<file path="config.mk">
export PLATFORM = ihp-sg13g2
export DESIGN_NAME = bcd_convert_arbiter
export DESIGN_NICKNAME = d
export VERILOG_FILES = /design/src/rtl/bcd_convert_arbiter.sv
export SDC_FILE = /design/constraint.sdc
export NUM_CORES = 1
export LEC_CHECK = 0
export ABC_AREA = 1
export BUFFER_PORTS_ARGS = -buffer_cell sg13g2_buf_1
export CAP_MARGIN = 20
export CORE_MARGIN = 20
export CORE_UTILIZATION = 35
export DETAILED_ROUTE_END_ITERATION = 16
export PLACE_DENSITY = 0.64
export REMOVE_ABC_BUFFERS = 1
export SLEW_MARGIN = 20
export SYNTH_ARGS = -nofsm -noshare
export SYNTH_HDL_FRONTEND = slang
export SYNTH_SLANG_ARGS = --single-unit
</file>
<file path="constraint.sdc">
create_clock -name clk -period 1.1 [get_ports clk]
set_input_delay 0.055 -clock clk [delete_from_list [all_inputs] [get_ports clk]]
set_output_delay 0.055 -clock clk [all_outputs]
set_load 0.01 [all_outputs]
</file>
<file path="src/rtl/bcd_convert_arbiter.sv">
// bcd_convert_arbiter: round-robin front end for two requesters sharing one double-dabble binary-to-BCD converter
module bcd_convert_arbiter (
  input  logic        clk,
  input  logic        rst,
  input  logic        req0_valid,
  input  logic [7:0]  req0_data,
  output logic        req0_ready,
  input  logic        req1_valid,
  input  logic [7:0]  req1_data,
  output logic        req1_ready,
  output logic        rsp_valid,
  output logic [11:0] rsp_bcd,
  output logic        rsp_id,
  input  logic        rsp_ready,
  output logic        busy
);
  typedef enum logic [1:0] {IDLE, SHIFT, DONE} state_t;
  state_t state;
  logic [19:0] sr, adj;
  logic [3:0] cnt;
  logic last, id_l, g0, g1;
  always_comb begin
    g0 = req0_valid & (~req1_valid | last);
    g1 = req1_valid & (~req0_valid | ~last);
    req0_ready = ~rst & (state == IDLE) & g0;
    req1_ready = ~rst & (state == IDLE) & g1;
    adj[7:0] = sr[7:0];
    adj[11:8] = sr[11:8] >= 4'd5 ? sr[11:8] + 4'd3 : sr[11:8];
    adj[15:12] = sr[15:12] >= 4'd5 ? sr[15:12] + 4'd3 : sr[15:12];
    adj[19:16] = sr[19:16] >= 4'd5 ? sr[19:16] + 4'd3 : sr[19:16];
  end
  assign busy = state != IDLE;
  always_ff @(posedge clk) begin
    if (rst) begin
      state <= IDLE;
      sr <= '0;
      cnt <= '0;
      last <= 1'b1;
      id_l <= 1'b0;
      rsp_valid <= 1'b0;
      rsp_bcd <= '0;
      rsp_id <= 1'b0;
    end else begin
      case (state)
        IDLE: if (req0_ready | req1_ready) begin
          sr <= {12'b0, req1_ready ? req1_data : req0_data};
          cnt <= '0;
          id_l <= req1_ready;
          last <= req1_ready;
          state <= SHIFT;
        end
        SHIFT: begin
          sr <= {adj[18:0], 1'b0};
          cnt <= cnt + 4'd1;
          if (cnt == 4'd7) begin
            state <= DONE;
            rsp_valid <= 1'b1;
            rsp_bcd <= adj[18:7];
            rsp_id <= id_l;
          end
        end
        DONE: if (rsp_ready) begin
          rsp_valid <= 1'b0;
          state <= IDLE;
        end
        default: state <= IDLE;
      endcase
    end
  end
endmodule

</file>
# [Word-level counts from Yosys, hierarchy flattened]
# Index checks and enable logic that the tools add are counted.
[word_totals] reg_bits=42 input_bits=21
[classes] add_sub_neg=4 order_cmp=3 n_eq_ne=6 muxes=15 bitwise=12 reduce_logical=9
[op_table] operator="20-bit one-hot mux with 2 select lines" count=1
[op_table] operator="20-bit two-way mux" count=1
[op_table] operator="4-bit by 3-bit greater-or-equal comparator with 1-bit output, second input constant" count=3
[op_table] operator="4-bit two-way mux" count=3
[op_table] operator="4-bit by 2-bit adder with 4-bit output, second input constant" count=2
[op_table] operator="8-bit two-way mux" count=1
[op_table] operator="4-bit one-hot mux with 2 select lines" count=1
[op_table] operator="2-bit two-way mux" count=3
[op_table] operator="2-bit one-hot mux with 3 select lines" count=1
[op_table] operator="2-bit AND reduction" count=3
[op_table] operator="3-bit AND reduction" count=2
[op_table] operator="2-bit nonzero test" count=3
[op_table] operator="1-bit bitwise AND" count=5
[op_table] operator="4-bit by 1-bit adder with 4-bit output, second input constant" count=1
[op_table] operator="4-bit by 3-bit equality test with 1-bit output, second input constant" count=1
[op_table] operator="2-bit != test, second input constant" count=2
[op_table] operator="1-bit inverter" count=4
[op_table] operator="3-bit by 2-bit adder with 3-bit output, second input constant" count=1
[op_table] operator="3-bit two-way mux" count=1
[op_table] operator="1-bit OR" count=3
[op_table] operator="2-bit by 1-bit equality test with 1-bit output, second input constant" count=1
[op_table] operator="2-bit equality test, second input constant" count=1
[op_table] operator="2-bit logical NOT" count=1
[op_table] operator="1-bit two-way mux" count=2
[op_table] operator="2 further kinds" count=2

# [Logic depth before layout (Yosys ltp)]
# Gate-level depths: netlist of run 1.
[depth] depth_word=7 mapped_depth=11 ltp_nobuf=9

# [Least setup slack after synthesis of run 1]
# OpenSTA, ideal clock, no wires.
[synth_timing] path_type="register -> register" startpoint="reg state[0]" endpoint="reg sr[4]" setup_time_ps=121 arrival_ps=927 slack_ps=52 stages_incl_launch_ff=12 path_buffers=2 synth_period_minus_slack_ps=1048 cell_sequence="dfrbpq_1 > buf_8 > inv_2 > nand2_2 > nor2_2 > nand2_2 > nand2_1 > nand2_2 > buf_4 > nand2_1 > nand2_1 > nor2_1"
[synth_between] elab_chain_len=6 elab_cells_between_ends=12 classes_between="2 x eq/ne; 3 x mux; 4 x bitwise; 3 x reduce/logical"
[synth_lines] element="start: declaration" line="18" text="state_t state;"
[synth_lines] element="start signal: assignment" line="35" text="state <= IDLE;"
[synth_lines] element="start signal: assignment" line="50" text="state <= SHIFT;"
[synth_lines] element="start signal: assignment" line="56" text="state <= DONE;"
[synth_lines] element="2-bit logical NOT" line="25, 26, 44"
[synth_lines] element="1-bit bitwise AND" line="25, 26"
[synth_lines] element="1-bit bitwise AND (on tied branches)" line="26, 25"
[synth_lines] element="8-bit two-way mux or 1-bit OR (tied branches)" line="46, 45"
[synth_lines] element="20-bit two-way mux or 2-bit by 1-bit != test with 1-bit output (tied branches)"
[synth_lines] element="20-bit one-hot mux with 2 select lines or 2-bit AND reduction (tied branches)"
[synth_lines] element="end signal: assignment" line="46" text="sr <= {12'b0, req1_ready ? req1_data : req0_data};"
[synth_lines] element="end signal: assignment" line="53" text="sr <= {adj[18:0], 1'b0};"
[synth_lines] element="end: declaration" line="19" text="logic [19:0] sr, adj;"
# Parallel ways exist; a longest one is shown, timed or not. The select of a mux whose other input is x is not followed.
# A chain may end at the register's enable or synchronous reset.

# [Worst setup path after layout of run 1]
[layout_timing] startpoint="reg state[1]" endpoint="reg sr[5]"
# The elaborated chain is that of the path after synthesis.

==> results of run 1 <==
## placed cells by master (no fill, tap or decap), types with 2 or more instances in the layout
cell,instances
nor2_1,21
inv_2,4
buf_8,3
nand3_1,17
buf_4,12
a21oi_1,34
nand3b_1,2
nand2_2,18
xnor2_1,5
buf_1,56
inv_1,31
nand2_1,65
nor2b_1,3
dfrbpq_1,41
o21ai_1,23
nor2_2,7
a21oi_2,3
buf_2,7
tiehi,42
nand2b_1,4
inv_4,2
## cells by family after synthesis
group,share of synthesized area
and+or+nand+nor,0.263
other,0.00177
DFF,0.502
xor gates and xnor gates,0.0212
AOI/OAI and AO/OA,0.136
buffers and inverters,0.0757
## report_power, final
group          switching [W]  total, W  internal [W]
combinational       0.000211  0.000345      0.000134
clock               0.000354  0.000671      0.000317
sequential         0.0000144   0.00214       0.00213
## timing repair
item / 4_1_cts / 5_1_grt
endpoints found under the hold margin: 1 / 0
pin swaps: 0 / 10
gates cloned: 0 / 0
resized for setup: 3 / 38
endpoints found under the setup margin: 5 / 27
setup buffers: 1 / 5
hold buffers: 1 / 0
## sequential cells by signal, summed over array words and instances (netlist names)
register	flops
state	2
cnt	4
id_l	1
last	1
rsp_id	1
sr	20
rsp_bcd	12
rsp_valid	1
## cell type report
class,instances,area (µm²),share of cell area
clock buffers,9,131,0.0255
clock inverters,6,32.7,0.00637
tie cells,42,305,0.0595
inverters,31,187,0.0365
repair buffers,70,601,0.117
flip-flops and latches,42,2060,0.402
multi-input cells,205,1810,0.353
## worst paths after layout
check | from | endpoint | slack, ns | cells after the start
setup reg to reg | state[1] | sr[5] | -0.001 | 9
hold / removal | req0_data[2] | sr[2] | 0.13 | 5
setup / recovery | state[1] | sr[5] | -0.001 | 9
hold reg to reg | rsp_bcd[8] | rsp_bcd[8] | 0.29 | 2
## layer usage
| metal | wire [µm] | track usage | share of wire |
|---|---|---|---|
| Metal5 | 4 | 0 | 0.00053 |
| Metal4 | 111 | 0 | 0.015 |
| Metal3 | 2940 | 0.0730 | 0.39 |
| Metal2 | 4540 | 0.131 | 0.60 |
## worst register-to-register path: stages (launching register included)
cell and delay [ns]:
dfrbpq_2 0.21, inv_4 0.03, nand2_2 0.07, nor2_2 0.12, nand2_2 0.10, nand2_2 0.06, nand2_2 0.13, buf_8 0.13
a21oi_1 0.09, nor2_2 0.05
## cells in the mapped netlist (all sizes together) (2+ instances only)
| library cell | n | area [µm²] |
|---|---|---|
| a21oi | 37 | 336 |
| nand2b | 4 | 36.3 |
| o21ai | 23 | 209 |
| xnor2 | 5 | 72.6 |
| nand3 | 17 | 154 |
| nand2 | 83 | 613 |
| nand3b | 2 | 25.4 |
| dfrbpq | 42 | 2060 |
| nor2 | 28 | 214 |
| nor2b | 3 | 27.2 |
| buf | 12 | 132 |
| inv | 31 | 178 |
## through the flow
step | setup WS (ns) | utilization
after floorplan | -0.103 | -
after global placement | 0.0637 | 0.430
after detailed placement | 0.00969 | 0.430
after CTS | 0.0282 | 0.447
after global routing | -0.0670 | 0.465
final | -0.00110 | 0.465
==> results.md, run 1 <==
* Tap cells at 0
* CTS buffer count at 9
* Worst Path Max Fanout at 8
* Final hold vios at 0
* CP arrival at 1.21 ns
* Power Total at 0.00316 W
* Worst Setup Start Kind: flip-flop
* Vias/cell at 5.01
* Fill cell count at 693
* Worst hold slack at 0.125 ns
* IO buf count at 37
* Remaining DRCs at 0
* Post-synthesis register bit count at 42
* Dominant synthesized flop cell: dfrbpq_1
* Clock Tree Root: buf_4
* Post-DP Area at 0.00474 mm²
* Post-Syn Area at 0.00410 mm²
* Vias at 2028
* Worst path most repeated cell: nand2_2
* Worst Max-Slew Pin Slew at 0.192 ns
* Rel. slew slack at 0.923
* Crit end category: flip-flop
* 1st-iter DRT viols at 86
* TritonCTS Sinks at 42
* Die area at 0.0220 mm²
* Setup ws final at -0.00110 ns
* CP Class: flip-flop to flip-flop
* Vias in the first global route at 2065
* Ys Warns at 1
* CP top delay family: simple AND/OR/NAND/NOR gates
* Finished Cell Area at 0.00513 mm²
* PwrDens at 616 mW/mm²
* Final Cycle Share at 1.00
* Pleak at 384 nW
* Failing checks: setup timing
* Buffers and inverters on the worst path at 2
* Die Ht at 148 µm
* Netlist cell types at 23
* First-pass GRT wire length at 12.1 mm
* Initial antenna violation count at 0
* DIE WIDTH at 148 µm
* Worst min-delay path class: input pin to flip-flop
* Peak VDD IR at 4.97 mV
* Worst-case clock buffer depth at 2
* CTS tree: built
* Layout Skew at 0.00701 ns
* Detailed Route WL at 7.59 mm
* Crit path largest cell delay at 0.21 ns
* Total GRT Usage at 0.0492
* Later-pin clock latency in the skew report at 0.23 ns
* Unrepaired setup endpoints after global routing: yes
* Pin count of the biggest net entering global routing at 9
* Total gr overflow at 0
* H-tree depth at 3
* Layout area overhead at 25.0%
* Core Rows at 27
* HPWL Detailed at 5.93 mm
* CP required at 1.21 ns
* IO Pins at 38
* Share of layout cells above drive strength 1 at 0.141
* Antenna Nets Post-Route at 0
* Post-synthesis sequential area ratio at 0.502
* Post-Route Setup TNS at -0.00110 ns
* Synth Instances at 291
* Inst Count DP at 383
* Final Net Count at 422
* Number of diodes at 0
* Sequence of cells on the critical path: inv_4 > nand2_2 > nor2_2 > nand2_2 > nand2_2 > nand2_2 > buf_8 > a21oi_1 > nor2_2
* Final RePlAce weighted congestion at 0.466
* Post-Layout Cell Count at 405
* Routed WL per cell at 18.8 µm
* Clock transition at the registers of the reported paths at 0.05 ns
* Max-fanout violation count at 0
* Core ar. at 0.0110 mm²
* Outcome: complete, but fails checks
* # setup viols final at 1
* Drt first pass iters at 4
* Crit path max-delay cell type: dfrbpq_2
* Min cycle time layout at 1.10 ns
* Initial core utilization at 0.372
* Max cap viols at 0
* Post-Syn Area per Cell at 14.1 µm²
* Max Fclk at 908 MHz
* Max-slew violations at 0
Power figures use the tool's default switching activity.
==> run 2, diff against run 1 <==
--- a/config.mk
+++ b/config.mk
@@ -11,7 +11,7 @@
 export CORE_MARGIN = 20
 export CORE_UTILIZATION = 35
 export DETAILED_ROUTE_END_ITERATION = 16
-export PLACE_DENSITY = 0.64
+export PLACE_DENSITY = 0.56
 export REMOVE_ABC_BUFFERS = 1
 export SLEW_MARGIN = 20
 export SYNTH_ARGS = -nofsm -noshare
==> results.md, run 2 (synthesis results as in run 1) <==
* Pin count of the biggest net entering global routing at 9 (unchanged)
* Setup ws final at 0.0501 ns (+0.0512 ns)
* Worst R2R End: rsp_bcd[8]
* Remaining DRCs at 0 (unchanged)
* Util after Layout at 0.463 (-0.00231)
* Hold Crit Depth at 5 (unchanged)
* R2r startpoint: cnt[2]
* Worst-case clock buffer depth at 2 (unchanged)
* Pleak at 381 nW (-1.0%)
* Max-slew violations at 0 (unchanged)
* Layout area overhead at 24.4%
* Core Rows at 27 (unchanged)
* Vias at 2003 (-1.2%)
* Largest Register: sr
* WHS Endpoint: sr[4]
* Detailed Route WL at 7.73 mm (+1.8%)
* Worst R2R Setup Slack at 0.05 ns (+0.05 ns)
* Max-fanout violation count at 0 (unchanged)
* Worst Max-Slew Pin Slew at 0.176 ns (-0.0153 ns)
* # setup viols final at 0 (-1)
* CP arrival at 1.17 ns (-0.04 ns)
* Later-pin clock latency in the skew report at 0.23 ns (about the same)
* Rel. slew slack at 0.930 (+0.00612)
* Antenna Nets Post-Route at 0 (unchanged)
* Tap cells at 0 (unchanged)
* Worst-case reg-to-reg path depth at 8 (-1)
* Peak VDD IR at 6.72 mV (+35%)
* Drt first pass iters at 4 (unchanged)
* DIE WIDTH at 148 µm (unchanged)
* Clock transition at the registers of the reported paths at 0.05 ns (about the same)
* Core ar. at 0.0110 mm² (unchanged)
* Vias in the first global route at 2036 (-1.4%)
* Crit end category: flip-flop
* Die area at 0.0220 mm² (unchanged)
* Max Fclk at 952 MHz (+4.9%)
* HPWL Detailed at 6.08 mm (+2.5%)
* Top flop regs: sr x20, rsp_bcd x12, cnt x4
* Total GRT Usage at 0.0518 (+0.00262)
* Post-Layout Cell Count at 413 (+2.0%)
* Worst Hold Launch: req0_data[4]
* Initial antenna violation count at 0 (unchanged)
* Most common cell after layout, fill and taps aside: nand2_1
* Die Ht at 148 µm (unchanged)
* Most frequent cells in the layout: nand2_1 (78), buf_1 (65), tiehi (42), dfrbpq_1 (40), a21oi_1 (36)
* Inst Count DP at 384 (+0.26%)
* CTS tree: built
* Final RePlAce weighted congestion at 0.473 (+1.4%)
* Total gr overflow at 0 (unchanged)
* 1st-iter DRT viols at 102 (+19%)
* CTS buffer count at 9 (unchanged)
* Worst Path Max Fanout at 8 (unchanged)
* Largest register FFs at 20 (unchanged)
* Clock Tree Root: buf_4
* IO Pins at 38 (unchanged)
* Number of diodes at 0 (unchanged)
* Initial core utilization at 0.372 (unchanged)
* H-tree depth at 3 (unchanged)
* Share of layout cells above drive strength 1 at 0.0920 (-0.0487)
* Min cycle time layout at 1.05 ns (-0.0512 ns)
* IO buf count at 37 (unchanged)
* Final hold vios at 0 (unchanged)
* CP Class: flip-flop to flip-flop
* Layout Skew at 0.00387 ns (-0.00314 ns)
* First-pass GRT wire length at 12.5 mm (+2.7%)
* Fill cell count at 714 (+3.0%)
* Final Cycle Share at 0.954 (-0.0465)
* TritonCTS Sinks at 42 (unchanged)
* Outcome: completed
* CP required at 1.22 ns (about the same)
* Final Net Count at 430 (+1.9%)
* Routed WL per cell at 18.7 µm (-0.16%)
* Setup Slack @ Placement at -0.0137 ns (-0.0234 ns)
* Worst hold slack at 0.124 ns (-0.000800 ns)
* PwrDens at 613 mW/mm² (-0.48%)
* Worst Setup Start Kind: flip-flop
* Vias/cell at 4.85 (-3.1%)
* Max cap viols at 0 (unchanged)
* Worst min-delay path class: input pin to flip-flop
* Post-Route Setup TNS at 0 ns (+0.00110 ns)
==> run 2: worst max path at each step <==
stage	slack, ns	start	cells past startpoint	end
floorplan	-0.10	state[0]	7	rsp_bcd[0]
global placement	0.05	cnt[1]	7	rsp_id
detailed placement	-0.01	cnt[1]	7	rsp_id
CTS	0.002	cnt[1]	8	rsp_bcd[8]
global route	-0.02	cnt[2]	8	rsp_bcd[4]
finish	0.05	cnt[2]	8	rsp_bcd[8]
==> run 2: cell type report <==
cell class	instances	area [µm²]	share of cell area
tie cells	42	305	0.0598
flip-flops and latches	42	2060	0.404
clock buffers	9	131	0.0256
repair buffers	78	644	0.126
multi-input cells	205	1740	0.342
inverters	31	185	0.0363
clock inverters	6	32.7	0.00640
==> run 2: power by group <==
| part | total [W] | internal [W] | switching, W |
|---|---|---|---|
| Combinational | 0.000313 | 0.000122 | 0.000191 |
| Clock | 0.000672 | 0.000317 | 0.000355 |
| Sequential | 0.00214 | 0.00213 | 0.0000147 |
==> run 2: worst max-delay path: stages, from the launching register on <==
cell and delay, ns:
dfrbpq_1 0.21, nand3_1 0.18, nor2_2 0.09, inv_1 0.06
nor2_2 0.10, inv_4 0.06, buf_4 0.10, o21ai_1 0.09
a21oi_1 0.04
==> run 2: stage by stage <==
stage | power, W | area [µm²]
6_report | 0.00313 | 5100
5_1_grt | 0.00326 | 5100
4_1_cts | 0.00313 | 4940
3_5_place_dp | 0.00245 | 4760
3_3_place_gp | 0.00245 | 4760
2_1_floorplan | 0.00233 | 4270
==> run 2: what timing repair did <==
item	4_1_cts	5_1_grt
setup buffers	0	13
endpoints found under the setup margin	5	25
hold buffers	1	0
hold endpoints to repair	1	0
resized for setup	1	17
pin swaps	0	4
==> run 2: metal layers <==
layer   up-vias  routed length, µm  track usage
Metal1     1164                  -            -
Metal2      818               4490        0.141
Metal3       21               3070       0.0748
Metal4        0                170            0
Metal5        -                  0            0
